`src/rtl/serial_word_feeder_pkg.sv`:
```
// Shared types and helpers for the serial word feeder.
package serial_feeder_pkg;

  // Frame sequencing states.
  typedef enum logic [1:0] {
    IDLE  = 2'd0,
    SHIFT = 2'd1,
    GAP   = 2'd2
  } state_t;

  // Downstream shift direction encoding (matches the shift register's dir input).
  localparam logic DIR_LEFT  = 1'b1;
  localparam logic DIR_RIGHT = 1'b0;

  // Width of a counter that must hold values 0..max_count without wrapping.
  function automatic int cnt_width(input int max_count);
    return $clog2(max_count) + 1;
  endfunction

endpackage

```
`src/rtl/serial_word_feeder_bit_tick_gen.sv`:
```
// Bit-period divider: produces a one-cycle tick at the end of every
// CLKS_PER_BIT-cycle bit period while not held in clear.
module bit_tick_gen
  import serial_feeder_pkg::*;
#(
  parameter int CLKS_PER_BIT = 1
) (
  input  logic clk,
  input  logic reset,
  input  logic clear,
  output logic tick
);

  localparam int DW = cnt_width(CLKS_PER_BIT - 1);
  localparam logic [DW-1:0] DIV_LAST = DW'(CLKS_PER_BIT - 1);

  logic [DW-1:0] div_cnt;

  // Tick on the last cycle of a bit period; suppressed while cleared so an
  // idle feeder never strobes.
  assign tick = !clear && (div_cnt == DIV_LAST);

  // Divider counter: restarts on clear or at the end of each bit period.
  always_ff @(posedge clk or posedge reset) begin
    if (reset) begin
      div_cnt <= '0;
    end else if (clear || tick) begin
      div_cnt <= '0;
    end else begin
      div_cnt <= div_cnt + DW'(1);
    end
  end

endmodule

```
`src/rtl/serial_word_feeder.sv`:
```
// Parallel-to-serial feeder for a left/right shift register: accepts a word
// over valid/ready and emits it one bit per bit period with a shift strobe.
module serial_word_feeder
  import serial_feeder_pkg::*;
#(
  parameter int WIDTH        = 4,
  parameter int CLKS_PER_BIT = 1,
  parameter int GAP_BITS     = 1
) (
  input  logic             clk,
  input  logic             reset,
  input  logic             in_valid,
  output logic             in_ready,
  input  logic [WIDTH-1:0] in_data,
  input  logic             in_msb_first,
  output logic             ser_out,
  output logic             ser_en,
  output logic             ser_dir,
  output logic             busy,
  output logic             frame_done
);

  localparam int BW = cnt_width(WIDTH);
  localparam int GW = cnt_width(GAP_BITS);
  localparam logic [BW-1:0] BIT_LAST = BW'(WIDTH - 1);
  localparam logic [GW-1:0] GAP_LAST = GW'((GAP_BITS > 0) ? (GAP_BITS - 1) : 0);

  state_t           state;
  state_t           state_next;
  logic [WIDTH-1:0] shreg;
  logic             dir_q;
  logic [BW-1:0]    bit_cnt;
  logic [GW-1:0]    gap_cnt;
  logic             tick;
  logic             div_clear;
  logic             last_bit;
  logic             last_gap;

  // The divider only runs while a frame or gap is in progress, so each
  // frame starts with a full bit period after the accept edge.
  assign div_clear = (state == IDLE);

  bit_tick_gen #(
    .CLKS_PER_BIT(CLKS_PER_BIT)
  ) u_bit_tick (
    .clk  (clk),
    .reset(reset),
    .clear(div_clear),
    .tick (tick)
  );

  assign last_bit = tick && (bit_cnt == BIT_LAST);
  assign last_gap = tick && (gap_cnt == GAP_LAST);
  assign ser_dir  = dir_q;

  // State register.
  always_ff @(posedge clk or posedge reset) begin
    if (reset) begin
      state <= IDLE;
    end else begin
      state <= state_next;
    end
  end

  // Next-state logic: accept, shift WIDTH bits, optional idle gap.
  always_comb begin
    state_next = state;
    unique case (state)
      IDLE: begin
        if (in_valid) state_next = SHIFT;
      end
      SHIFT: begin
        if (last_bit) state_next = (GAP_BITS > 0) ? GAP : IDLE;
      end
      GAP: begin
        if (last_gap) state_next = IDLE;
      end
      default: state_next = IDLE;
    endcase
  end

  // Output decode from the current state and bit-period tick.
  always_comb begin
    in_ready   = 1'b0;
    busy       = 1'b1;
    ser_en     = 1'b0;
    ser_out    = 1'b0;
    frame_done = 1'b0;
    unique case (state)
      IDLE: begin
        in_ready = 1'b1;
        busy     = 1'b0;
      end
      SHIFT: begin
        ser_out    = (dir_q == DIR_LEFT) ? shreg[WIDTH-1] : shreg[0];
        ser_en     = tick;
        frame_done = last_bit;
      end
      GAP: begin
        ser_out = 1'b0;
      end
      default: begin
        in_ready = 1'b0;
      end
    endcase
  end

  // Datapath: latch the word on accept, shift on every strobe, count gap periods.
  always_ff @(posedge clk or posedge reset) begin
    if (reset) begin
      shreg   <= '0;
      dir_q   <= DIR_LEFT;
      bit_cnt <= '0;
      gap_cnt <= '0;
    end else begin
      unique case (state)
        IDLE: begin
          if (in_valid) begin
            shreg   <= in_data;
            dir_q   <= in_msb_first;
            bit_cnt <= '0;
            gap_cnt <= '0;
          end
        end
        SHIFT: begin
          if (tick) begin
            if (dir_q == DIR_LEFT) begin
              shreg <= {shreg[WIDTH-2:0], 1'b0};
            end else begin
              shreg <= {1'b0, shreg[WIDTH-1:1]};
            end
            bit_cnt <= bit_cnt + BW'(1);
          end
        end
        GAP: begin
          if (tick) gap_cnt <= gap_cnt + GW'(1);
        end
        default: begin
          bit_cnt <= '0;
        end
      endcase
    end
  end

endmodule

```
`config.mk`:
```
export PLATFORM = ihp-sg13g2
export DESIGN_NAME = serial_word_feeder
export DESIGN_NICKNAME = d
export VERILOG_FILES = /design/src/rtl/serial_word_feeder_pkg.sv /design/src/rtl/serial_word_feeder_bit_tick_gen.sv /design/src/rtl/serial_word_feeder.sv
export SDC_FILE = /design/constraint.sdc
export NUM_CORES = 1
export LEC_CHECK = 0
export ABC_AREA = 0
export BUFFER_PORTS_ARGS = -buffer_cell sg13g2_buf_2
export CAP_MARGIN = 20
export CORE_AREA = 30 30 93 96
export DETAILED_ROUTE_END_ITERATION = 8
export DIE_AREA = 0 0 123 126
export PLACE_DENSITY = 0.51
export RECOVER_POWER = 50
export SETUP_SLACK_MARGIN = 0.1
export SYNTH_ARGS = -nofsm -noshare
export SYNTH_HDL_FRONTEND = slang
export SYNTH_SLANG_ARGS = --single-unit
```
`constraint.sdc`:
```
create_clock -name clk -period 0.95 [get_ports clk]
set_clock_uncertainty 0.05 [all_clocks]
set_input_delay 0 -clock clk [delete_from_list [all_inputs] [get_ports clk]]
set_output_delay 0 -clock clk [all_outputs]
set_load 0.01 [all_outputs]
```
==> results of run 1 <==
-- through the flow --
step / std cells / setup slack (ns) / util [%] / cell area, um^2
3_5_place_dp: 83 / 0.1411 / 30.50 / 1223
6_report: 90 / 0.1384 / 32.22 / 1292
4_1_cts: 88 / 0.1143 / 31.72 / 1272
3_3_place_gp: 83 / 0.1258 / 30.50 / 1223
5_1_grt: 90 / 0.07899 / 32.22 / 1292
2_1_floorplan: 67 / 0.2221 / - / 1098
-- worst max-delay path, stage by stage (launching register included) --
cell and delay [ns]:
dfrbpq_2 0.21, buf_1 0.16, inv_1 0.08, nor3_1 0.11
a21o_1 0.09
-- how the worst min path moves through the flow --
stage,end,depth (start not counted)
floorplan,ser_dir,2
detailed placement,ser_dir,3
finish,ser_dir,3
global route,ser_dir,3
global placement,ser_dir,3
CTS,ser_dir,3
-- sequential cells by signal, summed over array words and instances, names as in the netlist --
| signal | flops |
|---|---|
| bit_cnt | 3 |
| gap_cnt | 1 |
| ser_dir | 1 |
| shreg | 4 |
| state | 2 |
-- area by class of cell --
| type | instances | area (um^2) |
|---|---|---|
| timing repair buffer | 20 | 177.8 |
| inverter | 8 | 45.36 |
| multi-input combinational | 47 | 493.5 |
| clock inverter | 1 | 5.443 |
| clock buffer | 3 | 27.22 |
| fill | 280 | 2718 |
| sequential | 11 | 542.5 |
-- synthesized netlist by cell type (2+ instances only) --
master and instances:
nor3_1 2, dfrbpq_1 11, nor2b_1 5, nand2b_1 4
mux2_1 3, a22oi_1 5, o21ai_1 4, inv_1 7
nor2_1 2, a21oi_1 3, nand3_1 5, nand2_1 5
-- routing by layer --
| metal | wire [um] | vias up | global-route usage [%] |
|---|---|---|---|
| Metal5 | 0 | - | 0 |
| Metal4 | 16 | 0 | 0 |
| Metal3 | 902 | 4 | 2.994 |
| Metal2 | 1114 | 207 | 4.870 |
| Metal1 | - | 279 | - |
-- cells by family (layout without fill, tap and decap cells) --
logic type	after synthesis	after routing	synth area share, %
AOI/OAI and AO/OA	13	13	11.89
buffers and inverters	9	32	6.282
muxes	4	4	6.778
and+or+nand+nor	28	28	23.31
xor gates and xnor gates	2	2	2.645
DFF	11	11	49.10
-- power by group --
part,switching [mW],internal (mW)
Clock,0.0915,0.0662
Combinational,0.325,0.348
Sequential,0.124,0.918
Total,0.541,1.33
-- what timing repair did --
| action | in CTS | in global routing |
|---|---|---|
| resized for setup | 0 | 5 |
| setup endpoints to repair | 0 | 6 |
| hold buffers | 1 | 0 |
| setup buffers | 0 | 2 |
| hold endpoints to repair | 1 | 0 |
==> reports/results.ini, run 1 <==
[worst_setup_path]
critPathArrivalTime_ns=0.82
path_max_fanout=8
endpoint_kind=register
cp-endpoint=gap_cnt
start_kind=register
rr_startpoint=state[1]
r2r_end=gap_cnt
reg2regPathDepth=4
critPathKind=register to register
required_ns=0.95
crit_path_start=state[1]
r2r_slack_ns=0.14

[floorplanning]
core_region_area_um2=4010
die_area_um2=15500
io_pins=14
taps=0
initial_core_util_pct=27.38
chipWidth_um=123
fp.dieH_um=126
placementRows=17

[timing]
post-route-period-util_pct=85.44
slew_viol_final=0
tightest_slew_ns=0.2255
hold_viol=0
fin_crit_ns=0.8116
rsz0062_at_grt=false
whs_ns=0.01739
tns_ns=0
max_slew_margin_pct=91.01
setup_violations=0
max_freq_mhz=1232
drv_fanout=0

[clock_network]
cts_made_buffers=3
clock-sinks=11
clk_path_buf_depth=2
htree_levels=1
clk_pin_slew_ns=0.06
cts_tree=done
clock_latency_ns=0.16
cts-root-buf=buf_2

[grt]
antenna_found_initial=0
grt_start_max_net_pins=9
grt_first_pass_wirelength_mm=3.110
grt.total_usage_pct=1.907
overflow=0
grt_pass1_vias=512

[route]
drcViolationCount=0
vias=490
ant_nets=0
initialDrtViolationCount=30
routedWlPerCell_um=22.59
dr.pass1.iters=4
wl_mm=2.033
vias_per_cell=5.444

[finish]
final_common_cell=buf_2
antenna_cells=0
mostFrequentLayoutCells=16 x buf_2, 9 x dfrbpq_1, 8 x inv_1, 6 x buf_1
area.growth.synth_to_final_pct=17.69
finalNetCount=99
drive_gt1_share_pct=26.67

[synthesis]
ys_ff_latch=11
synth_flop_cell=dfrbpq_1
yosysSeqAreaShare_pct=49.10
synth.area.top_cells=dfrbpq_1 49%, mux2_1 5.0%, a22oi_1 4.9%
synth.net_count=75
synth_cell_types=23
yosysTopAreaCellShare_pct=49.10
syn_inst=67
syn_area_um2=1098
synth_top_area_cell=dfrbpq_1
yosys_warnings=1
syn_area_per_cell_um2=16.38

[placement]
hpwl_mm=1.637
port_buffers=13
gp_congestion=0.4878

[min_path]
hold_start=in_valid
hp-class=input pin to register

[pwr]
power_density_nw_per_um2=1450
peakVddDrop_mv=20.50
power_mw=1.873
p_leak_nw=173.4

[job]
drv_cap=0

[status]
status=completed

No activity file was read; power rests on OpenSTA's default activity.
==> run 2, diff against run 1 <==
PLACE_DENSITY = default   (was 0.51)
PLACE_DENSITY_LB_ADDON = 0.3   (was default)
==> reports/results.ini, run 2 (synthesis gave the netlist of run 1 again) <==
[route]
drcViolationCount=0  ; unchanged
ant_nets=0  ; unchanged
dr.pass1.iters=4  ; unchanged
initialDrtViolationCount=28  ; was 30
vias_per_cell=5.538  ; was 5.444
routedWlPerCell_um=23.91  ; was 22.59 um
vias=504  ; was 490
wl_mm=2.176  ; was 2.033 mm

[grt]
grt.total_usage_pct=2.017  ; was 1.907%
overflow=0  ; unchanged
grt_first_pass_wirelength_mm=3.276  ; was 3.110 mm
grt_start_max_net_pins=9  ; unchanged
grt_pass1_vias=518  ; was 512
antenna_found_initial=0  ; unchanged

[floorplanning]
placementRows=17  ; unchanged
die_area_um2=15500  ; unchanged
fp.dieH_um=126  ; unchanged
initial_core_util_pct=27.38  ; unchanged
io_pins=14  ; unchanged
core_region_area_um2=4010  ; unchanged
chipWidth_um=123  ; unchanged
taps=0  ; unchanged

[placement]
hpwl_mm=1.718  ; was 1.637 mm
port_buffers=13  ; unchanged
gp_congestion=0.4837  ; was 0.4878

[timing]
tns_ns=0  ; unchanged
max_freq_mhz=1241  ; was 1232 MHz
slew_viol_final=0  ; unchanged
fin_crit_ns=0.8060  ; was 0.8116 ns
setup_violations=0  ; unchanged
max_slew_margin_pct=92.21  ; was 91.01%
post-route-period-util_pct=84.84  ; was 85.44%
drv_fanout=0  ; unchanged
hold_viol=0  ; unchanged
tightest_slew_ns=0.1954  ; was 0.2255 ns
rsz0062_at_grt=true  ; was false

[worst_setup_path]
crit_chain=inv_1, nand2_1, a21oi_1, buf_2  ; was buf_1, inv_1, nor3_1, a21o_1
required_ns=0.90  ; was 0.95 ns
r2r_slack_ns=0.15  ; was 0.14 ns
cp_slowest_cell=dfrbpq_1  ; was dfrbpq_2
r2r_end=shreg[0]  ; was gap_cnt
path_max_fanout=7  ; was 8
critPathKind=register to output port  ; was register to register
rr_startpoint=state[0]  ; was state[1]
critPathMaxStageDelay_ns=0.26  ; was 0.21 ns
start_kind=register  ; unchanged
reg2regPathDepth=4  ; unchanged
critPathArrivalTime_ns=0.76  ; was 0.82 ns
endpoint_kind=output port  ; was register

[clock_network]
cts_tree=done  ; unchanged
clk_pin_slew_ns=0.08  ; was 0.06 ns
clk_path_buf_depth=2  ; unchanged
cts_made_buffers=3  ; unchanged
cts-root-buf=buf_2  ; unchanged
clock_latency_ns=0.17  ; was 0.16 ns
clock-sinks=11  ; unchanged
htree_levels=1  ; unchanged

[finish]
mostFrequentLayoutCells=17 x buf_2, 10 x dfrbpq_1, 8 x inv_1, 6 x buf_1  ; was 16 x buf_2, 9 x dfrbpq_1, 8 x inv_1, 6 x buf_1
area.growth.synth_to_final_pct=18.35  ; was 17.69%
top_regs=shreg: 4 flops, bit_cnt: 3 flops, state: 2 flops  ; unchanged
antenna_cells=0  ; unchanged
largest_reg_flops=4  ; unchanged
finalNetCount=100  ; was 99
largest-register=shreg  ; unchanged
drive_gt1_share_pct=26.37  ; was 26.67%
final_common_cell=buf_2  ; unchanged

[pwr]
p_leak_nw=173.9  ; was 173.4 nW
power_density_nw_per_um2=1465  ; was 1450 nW/um^2
peakVddDrop_mv=12.72  ; was 20.50 mV
power_mw=1.903  ; was 1.873 mW

[job]
drv_cap=0  ; unchanged

[status]
status=completed  ; unchanged

[min_path]
hold_start=in_valid  ; unchanged
min_delay_worst_endpoint=ser_dir  ; unchanged
hp-class=input pin to register  ; unchanged
holdPathStages=3  ; unchanged

[run 2: worst max path at each step]
stage | start | end | slack (ns) | cells after the start
floorplan | state[0] | state[1] | 0.22 | 3
global placement | state[0] | shreg[3] | 0.18 | 3
detailed placement | state[0] | shreg[3] | 0.16 | 3
CTS | ser_dir | ser_out | 0.11 | 4
global route | ser_dir | ser_out | 0.09 | 4
finish | ser_dir | ser_out | 0.14 | 4
[run 2: metrics by stage]
step | cell area (um^2) | worst slack, ns | std cells | hold slack, ns | util [%]
2_1_floorplan | 1098 | 0.2221 | 67 | 0.06954 | -
3_3_place_gp | 1217 | 0.1817 | 82 | 0.1664 | 30.36
3_5_place_dp | 1217 | 0.1620 | 82 | 0.1754 | 30.36
4_1_cts | 1268 | 0.1144 | 87 | 0.004317 | 31.63
5_1_grt | 1299 | 0.08655 | 91 | 0.005325 | 32.40
6_report | 1299 | 0.1440 | 91 | 0.01342 | 32.40
[run 2: final cells by class]
cell class                      count  area, um^2
Clock buffer                        3       27.22
Clock inverter                      1       5.443
Fill cell                         276        2711
Inverter                            8       45.36
Multi-Input combinational cell     47       493.5
Sequential cell                    11       540.7
Timing Repair Buffer               21       186.9
[run 2: critical path: cells and delay by family, from the launching register on]
family                 cells  cell delay, ns
DFF                        1            0.26
buffers and inverters      2            0.18
and+or+nand+nor            1            0.06
AOI/OAI and AO/OA          1            0.09
[run 2: report_power, final]
group	internal, mW	total [mW]	switching, mW
clock	0.0666	0.172	0.106
sequential	0.913	1.04	0.128
combinational	0.355	0.690	0.334
[run 2: layer usage]
| metal | up-vias | global-route usage [%] | wire length (um) |
|---|---|---|---|
| Metal1 | 281 | - | - |
| Metal2 | 217 | 5.677 | 1276 |
| Metal3 | 6 | 2.769 | 870 |
| Metal4 | 0 | 0 | 28 |
| Metal5 | - | 0 | 0 |
[run 2: what timing repair did]
action | CTS | global route
resized for setup | 1 | 2
endpoints found under the setup margin | 2 | 2
hold buffers | 1 | 0
setup buffers | 0 | 4
endpoints found under the hold margin | 1 | 0
